`config.mk`:
```
export PLATFORM = asap7
export DESIGN_NAME = s_pe_out_stream_buf
export DESIGN_NICKNAME = d
export VERILOG_FILES = /design/src/rtl/s_pe_out_stream_buf.sv
export SDC_FILE = /design/constraint.sdc
export NUM_CORES = 1
export LEC_CHECK = 0
export ABC_AREA = 0
export BUFFER_PORTS_ARGS = -buffer_cell BUFx2_ASAP7_75t_R
export CAP_MARGIN = 20
export CORE_MARGIN = 1
export CORE_UTILIZATION = 56
export CORNER = WC
export CTS_CLUSTER_DIAMETER = 10
export CTS_CLUSTER_SIZE = 16
export DETAILED_ROUTE_END_ITERATION = 10
export PLACE_DENSITY = 0.83
export SLEW_MARGIN = 20
export SYNTH_ARGS = -nofsm -noshare
export SYNTH_HDL_FRONTEND = slang
export SYNTH_SLANG_ARGS = --single-unit
```
`constraint.sdc`:
```
# times in ps, capacitances in fF
create_clock -name clk_i -period 610 [get_ports clk_i]
set_clock_uncertainty 15 [all_clocks]
set_input_delay 0 -clock clk_i [delete_from_list [all_inputs] [get_ports clk_i]]
set_output_delay 0 -clock clk_i [all_outputs]
set_load 2 [all_outputs]
```
`src/rtl/s_pe_out_stream_buf.sv`:
```
// Output stream buffer behind the streaming PEs.
// It captures len PE results into a DEPTH-entry FIFO and drains them as a valid/ready stream.
// Latency: a pushed word appears on out_data_o the cycle after its push.
// Backpressure: the registered pea_ready_req_o drops once occupancy would pass DEPTH-SKID.
// Optional stats (overflow_o, max_occ_o) are built only when S_OUT_BUF_STATS_EN is defined.
module s_pe_out_stream_buf #(
  parameter int N_BITS = 16,
  parameter int DEPTH  = 8,
  parameter int SKID   = 2,
  parameter int LEN_W  = 16
) (
  input  logic                       clk_i,
  input  logic                       rst_n_i,
  input  logic                       start_i,
  input  logic [LEN_W-1:0]           len_i,
  input  logic [N_BITS-1:0]          pe_res_i,
  input  logic                       pe_valid_i,
  input  logic                       pea_ready_i,
  output logic                       pea_ready_req_o,
  output logic [N_BITS-1:0]          out_data_o,
  output logic                       out_valid_o,
  input  logic                       out_ready_i,
  output logic                       busy_o,
  output logic                       done_o,
  output logic                       overflow_o,
  output logic [$clog2(DEPTH):0]     max_occ_o
);

  localparam int AW = $clog2(DEPTH);

  typedef enum logic [1:0] {IDLE, RUN, DONE} state_t;

  state_t             state, state_next;
  logic [N_BITS-1:0]  mem [DEPTH];
  logic [AW:0]        wr_ptr, rd_ptr;
  logic [AW:0]        count, count_next;
  logic [LEN_W-1:0]   len_q, pushed, popped;
  logic               full, empty;
  logic               push_req, push_wr, pop;
  logic               ready_req_q;

  // Pointers carry one extra wrap bit so full and empty differ only in the MSB.
  assign empty      = (wr_ptr == rd_ptr);
  assign full       = (wr_ptr[AW] != rd_ptr[AW]) && (wr_ptr[AW-1:0] == rd_ptr[AW-1:0]);
  assign count      = wr_ptr - rd_ptr;

  // A stalled PE keeps valid high, so a token only counts when the array actually advanced.
  assign push_req   = pe_valid_i && pea_ready_i && (state == RUN) && (pushed < len_q);
  assign pop        = !empty && out_ready_i;
  // If the FIFO is full, a push still fits only when the same cycle also pops a word.
  assign push_wr    = push_req && (!full || pop);
  assign count_next = count + (AW+1)'(push_wr) - (AW+1)'(pop);

  assign out_valid_o     = !empty;
  assign out_data_o      = mem[rd_ptr[AW-1:0]];
  assign busy_o          = (state == RUN);
  assign done_o          = (state == DONE);
  assign pea_ready_req_o = ready_req_q;

  // FIFO storage: a data-only register file, so it needs no reset.
  always_ff @(posedge clk_i) begin
    if (push_wr) mem[wr_ptr[AW-1:0]] <= pe_res_i;
  end

  // FIFO pointers: reset empties the buffer immediately.
  always_ff @(posedge clk_i or negedge rst_n_i) begin
    if (!rst_n_i) begin
      wr_ptr <= '0;
      rd_ptr <= '0;
    end else begin
      if (push_wr) wr_ptr <= wr_ptr + 1'b1;
      if (pop)     rd_ptr <= rd_ptr + 1'b1;
    end
  end

  // Ready request is registered, and SKID slots absorb the resulting one-cycle lag plus one in-flight result.
  always_ff @(posedge clk_i or negedge rst_n_i) begin
    if (!rst_n_i) ready_req_q <= 1'b1;
    else if (state == RUN) ready_req_q <= (count_next <= (AW+1)'(DEPTH - SKID));
    else ready_req_q <= 1'b1;
  end

  // Transfer bookkeeping: latch the length on start and count accepted push tokens and pops.
  always_ff @(posedge clk_i or negedge rst_n_i) begin
    if (!rst_n_i) begin
      len_q  <= '0;
      pushed <= '0;
      popped <= '0;
    end else if (state == IDLE) begin
      if (start_i) begin
        len_q  <= len_i;
        pushed <= '0;
        popped <= '0;
      end
    end else if (state == RUN) begin
      if (push_req) pushed <= pushed + LEN_W'(1);
      if (pop)      popped <= popped + LEN_W'(1);
    end
  end

  // FSM state register.
  always_ff @(posedge clk_i or negedge rst_n_i) begin
    if (!rst_n_i) state <= IDLE;
    else          state <= state_next;
  end

  // FSM next state: RUN ends on the pop that drains the final word.
  always_comb begin
    state_next = state;
    unique case (state)
      IDLE: if (start_i) state_next = (len_i == '0) ? DONE : RUN;
      RUN:  if (pop && ((popped + LEN_W'(1)) == len_q)) state_next = DONE;
      DONE: state_next = IDLE;
      default: state_next = IDLE;
    endcase
  end

`ifdef S_OUT_BUF_STATS_EN
  logic        overflow_q;
  logic [AW:0] max_occ_q;

  // Stats: overflow is sticky until reset, and peak occupancy restarts with each transfer.
  always_ff @(posedge clk_i or negedge rst_n_i) begin
    if (!rst_n_i) begin
      overflow_q <= 1'b0;
      max_occ_q  <= '0;
    end else begin
      if (push_req && full && !pop) overflow_q <= 1'b1;
      if ((state == IDLE) && start_i) max_occ_q <= '0;
      else if (count_next > max_occ_q) max_occ_q <= count_next;
    end
  end

  assign overflow_o = overflow_q;
  assign max_occ_o  = max_occ_q;
`else
  assign overflow_o = 1'b0;
  assign max_occ_o  = '0;
`endif

endmodule

```
After elaboration in Yosys (flattened, before gate mapping)
Memory sizes are Yosys's and may differ from the RTL's. Cells that the tools add are included.

$add $sub $neg: 7. Multipliers: 0. Div/mod/pow operators: 0. Magnitude comparators: 2. Equal/unequal tests: 8. Shifts and indexed selects: 0. Mux-type cells: 14. Bitwise gates (word level): 0. Reduce and logical (&&, ||, !) cells: 19.

Operator list (number): $mux W16 (7); $add A16 B1 Y16 const B (2); $eq A16 B16 Y1 (1); $logic_not A16 Y1 (1); $lt A16 B16 Y1 (1); $add A4 B1 Y4 const B (2); $logic_and A1 B1 Y1 (7); $mux W2 (3); $reduce_and A3 Y1 (2); $reduce_bool A2 Y1 (3); $add A4 B1 Y4 (1); $eq A4 B4 Y1 (1); $le A4 B3 Y1 const B (1); $pmux W2 S2 (1); $reduce_and A2 Y1 (2); $sub A4 B1 Y4 (1); $sub A4 B4 Y4 (1); $eq A3 B3 Y1 (1); $mux W1 (3); $eq A2 B1 Y1 const B (1); $eq A2 B2 Y1 const B (1); $logic_not A1 Y1 (2); $logic_not A2 Y1 (1); $ne A2 B1 Y1 const B (1); other kinds (3) (3).

Register bits after elaboration: 59. Latch bits: 0. RAM bits: 128. ROM bits: 0. Logic and storage cells: 58. Memories kept: 1.

Memories: mem (words 8, bits a word 16, read ports 1, clocked after memory_dff 0, write ports 1, line 34) `logic [N_BITS-1:0] mem [DEPTH];`.

Depth between registers and ports, before layout
Depth in word-level cells: 9. Gate-level depth with buffers: 13. Mapped depth without buffers: 11.

Worst setup path after synthesis
OpenSTA, ideal clock, no wires.

Kind: register to register. Start point: register rd_ptr[0]. End point: register ready_req_q (netlist: pea_ready_req_o). Data arrival time: 590.5 ps. Data required time: 561.0 ps. Path slack: -29.5 ps. Stages on the path, launching flop included: 13. Clock period less this slack: 639.5 ps. Path through: DFFASRHQNx1 > BUFx2 > XOR2x2 > OR4x1 > BUFx2 > AND2x2 > INVx1 > FAx1 > AO21x1 > AO221x1 > INVx1 > AND5x1 > OR3x1.

Longest elaborated chain between the ends: 9. Elaborated cells on any way between the ends: 13. Those cells by class: 3 x add/sub; 1 x order compare; 2 x eq/ne; 1 x mux; 6 x reduce/logical.

Ends and longest elaborated chain: start, declared (line 35) `logic [AW:0] wr_ptr, rd_ptr;`; start signal, assigned (line 72) `if (pop) rd_ptr <= rd_ptr + 1'b1;`; $eq A4 B4 Y1 * (line 43) `assign empty = (wr_ptr == rd_ptr);`; $logic_not A1 Y1 *; net out_valid_o (line 21) `output logic out_valid_o,`; $logic_and A1 B1 Y1 * (line 49) `assign pop = !empty && out_ready_i;`; $logic_or A1 B1 Y1 (line 51) `assign push_wr = push_req && (!full || pop);`; $logic_and A1 B1 Y1 (line 51); $add A4 B1 Y4 (line 52) `assign count_next = count + (AW+1)'(push_wr) - (AW+1)'(pop);`; $sub A4 B1 Y4 * (line 52); $le A4 B3 Y1 * (line 79) `else if (state == RUN) ready_req_q <= (count_next <= (AW+1)'(DEPTH - SKID));`; $mux W1 * (line 79); end signal, assigned (line 79); end, declared (line 40) `logic ready_req_q;`.

Mark *: on every way through the listed nets, which the timed path passes. The rest lies on a longest branch. A chain may end at the register's enable or synchronous reset.

Worst setup path after layout
Start point: register len_q[15]. End point: memory mem[0][12].

Longest elaborated chain between the ends: 5.

Ends and longest elaborated chain: start, declared (line 37) `logic [LEN_W-1:0] len_q, pushed, popped;`; start signal, assigned (line 91) `len_q <= len_i;`; $lt A16 B16 Y1 (line 48) `assign push_req = pe_valid_i && pea_ready_i && (state == RUN) && (pushed < len_q);`; $logic_and A1 B1 Y1 (line 48); $logic_and A1 B1 Y1 (line 51); $mux W1 (line 62) `if (push_wr) mem[wr_ptr[AW-1:0]] <= pe_res_i;`; $mux W1 (implied by the code) (line 62); end, declared (line 34).

Every way passes these cells.

==> run_results.csv <==
group,metric,value,unit
status,status,"finished clean",
setup_path,cp.arrival,716,ps
sta,post-route-period-util,99.9,%
final_layout,final_util,68.0,%
routing,route.detailed.drc,0,
power,p_per_area,8760,nW/um^2
setup_path,r2r_end,"mem[0][12]",
setup_path,rr_worst_depth,9,
sta,tightest_slew,231,ps
clocking,cts_tree,"done",
global_route,grt-ovfl-total,0,
routing,wl,3.66,mm
clocking,cts-root-buf,"BUFx4",
clocking,clkTransAtPathRegs,29,ps
die,dieArea,341,sq um
setup_path,crit_type,"reg2reg",
setup_path,worstPathRequired,717,ps
logic_synthesis,synth_area,152,sq um
placement,routabilityCongestion,0.573,
setup_path,r2r-start,"len_q[15]",
die,boundaryPins,63,
sta,max_freq,1.64,GHz
logic_synthesis,ys.flop_type,"DFFHQNx1",
sta,worst_slack,0.599,ps
final_layout,area_growth,19.0,%
logic_synthesis,synth_area_leader_cell,"DFFHQNx1",
die,dieHeight,18.5,um
global_route,grt_max_degree,70,
sta,relSlewSlack,27.9,%
setup_path,cp-end-kind,"flip-flop",
logic_synthesis,synth_warnings,1,
setup_path,endpoint,"mem[0][12]",
placement,port_buffers,57,
clocking,cts_buffers,17,
clocking,cts_sinks,187,
routing,drt-initial-drc-count,412,
power,peakVddDrop,5.30,mV
final_layout,nNetsFinal,1514,
job,cap_viol_max_count,0,
clocking,clk_latency,131,ps
setup_path,critPathMaxFanout,64,
final_layout,regArea,59.7,sq um
global_route,grt_pass1_wl,5.67,mm
placement,dp_slack,15.7,ps
routing,ant_nets,0,
setup_path,start_kind,"flip-flop",
logic_synthesis,syn_area_per_cell,0.126,sq um
sta,post-route-min-period,609,ps
final_layout,multiInputGateArea,77.1,sq um
min_path,hold_class,"in2reg",
sta,setup_violations,0,
logic_synthesis,seq_area_frac_synth,39.3,%
global_route,grt_usage,12.8,%
sta,drv_slew,0,
placement,hpwl,2.12,mm
routing,detail_route.vias_per_cell,7.78,
die,start_util,57.1,%
setup_path,r2r_slack,0.6,ps
final_layout,num-fill-cells,1221,
sta,whs,5.37,ps
sta,hold_viol,0,
final_layout,diodes,0,
die,row_count,60,
routing,first_pass_iters,4,
clocking,clock_path_buffers,2,
routing,wl_per_cell,2.28,um
logic_synthesis,synth.distinct_cells,46,
die,die_w,18.5,um
logic_synthesis,syn_inst,1203,
global_route,grt_pass1_vias,11152,
routing,dr_total_vias,12504,
sta,grt_setup_unrepaired,"yes",
die,core_area,266,sq um
final_layout,drive_gt1_share,36.9,%
logic_synthesis,synth_seq_cells,187,
logic_synthesis,async_reset_ff_share,31.6,%
min_path,holdPathStages,6,
power,power.leakage,2030,nW
logic_synthesis,yosys.area.top_type_share,24.6,%
logic_synthesis,yosys-top-cells-area,"DFFHQNx1, DFFASRHQNx1, AO21x1",
clocking,htreeDepth,4,
setup_path,crit_start,"len_q[15]",
[layer usage]
layer  global-route usage (%)  wire length, um  up-vias  share of wire [%]
M6                          0                0        2                  0
M1                          -                -     4675                  -
M2                       28.6             1190     6681                 32
M7                          0                1        -              0.027
M5                       2.70               90        2                2.5
M3                       28.1             1940     1041                 53
M4                       2.56              446      103                 12
[worst max-delay path, cell delays in order (launching register included)]
cell,delay (ps)
DFFASRHQNx1,99
XOR2x2,51
AO221x1,61
OR4x1,69
AOI211x1,40
NOR3x1,49
BUFx5,85
AND4x1,50
BUFx2,29
AO21x1,33
[logic make-up (layout without fill, tap and decap cells)]
kind of cell               Yosys count  count (layout)  share of synthesized area, %
AOI/OAI and AO/OA                  348             348                          24.0
xor gates and xnor gates            37              37                          3.92
adders and majority gates            4               4                         0.394
buffers and inverters              270             493                          9.89
DFF                                187             187                          39.3
other                                2              64                        0.0576
and+or+nand+nor                    355             355                          22.4
[through the flow]
stage	total power, mW	instances	cell area [sq um]	setup TNS (ps)
CTS	1.57	1605	180	0
global route	1.63	1608	181	-85.3
floorplan	1.21	1265	155	0
detailed placement	1.31	1403	160	0
finish	1.58	1608	181	0
global placement	1.30	1403	160	0
[cells in the final DEF, fill, tap and decap left out, drive strengths merged, types with 2 or more instances in the layout]
cell type / Yosys / routed
AND2: 9 / 9
AND4: 67 / 67
AO211: 2 / 2
XNOR2: 24 / 24
AO221: 4 / 4
AO21: 132 / 132
DFFASRHQN: 59 / 59
INV: 168 / 172
DFFHQN: 128 / 128
AND5: 7 / 7
XOR2: 13 / 13
OR4: 79 / 79
AOI22: 2 / 2
TIELO: 1 / 5
OA211: 53 / 53
BUF: 102 / 310
OA21: 99 / 99
AO22: 9 / 9
OR5: 9 / 9
NOR3: 3 / 3
AOI211: 3 / 3
NOR2: 52 / 52
MAJ: 3 / 3
OAI21: 29 / 29
OAI22: 3 / 3
NAND2: 64 / 64
CKINVDC: 0 / 11
OR2: 5 / 5
TIEHI: 1 / 59
AND3: 17 / 17
OR3: 42 / 42
AO32: 2 / 2
OA22: 3 / 3
AOI21: 3 / 3
[how the worst min path moves through the flow]
| stage | slack (ps) | end | from |
|---|---|---|---|
| 3_3_place_gp | 23 | len_q[6] | len_i[6] |
| 5_1_grt | 0.01 | mem[0][0] | pe_res_i[0] |
| 3_5_place_dp | 24 | len_q[6] | len_i[6] |
| 6_report | 5 | mem[0][6] | pe_res_i[6] |
| 4_1_cts | 2 | mem[1][11] | pe_res_i[11] |
| 2_1_floorplan | -58 | pea_ready_req_o | rst_n_i |
[synthesized netlist by cell type, drive strengths merged, types with 2 or more instances]
cell type  count
MAJ            3
BUF          102
OA22           3
OAI21         29
DFFHQN       128
AND2           9
AO21         132
OA211         53
AOI22          2
XOR2          13
AND3          17
AO22           9
OR3           42
DFFASRHQN     59
OR2            5
INV          168
OA21          99
AND5           7
OAI22          3
NAND2         64
AOI21          3
AOI211         3
AO211          2
NOR3           3
XNOR2         24
NOR2          52
OR5            9
AND4          67
AO32           2
AO221          4
OR4           79
[final cells by class]
class	count	area share, %
inverter	168	4.09
clock inverter	15	2.38
clock buffer	17	1.86
tap	120	1.94
sequential	187	33.0
multi-input combinational	744	42.7
tie	64	1.55
timing repair buffer	293	12.5
[power by group]
part           internal (mW)  total [mW]  switching, mW  leakage [nW]
combinational          0.391       0.765          0.372          1370
sequential             0.500       0.572         0.0723           542
clock                  0.111       0.246          0.136           111
[timing repair]
item,in CTS,in global routing
hold endpoints to repair,230,1
hold buffers,170,1
setup buffers,0,2
cloned,0,0
setup endpoints to repair,16,75
[sequential cells by signal, summed over array words and instances (netlist names)]
signal and flops:
rd_ptr 4, pushed 16, state 2, len_q 16
popped 16, wr_ptr 4, mem 128, pea_ready_req_o 1
Note: power is estimated with default switching activity, not from simulation.
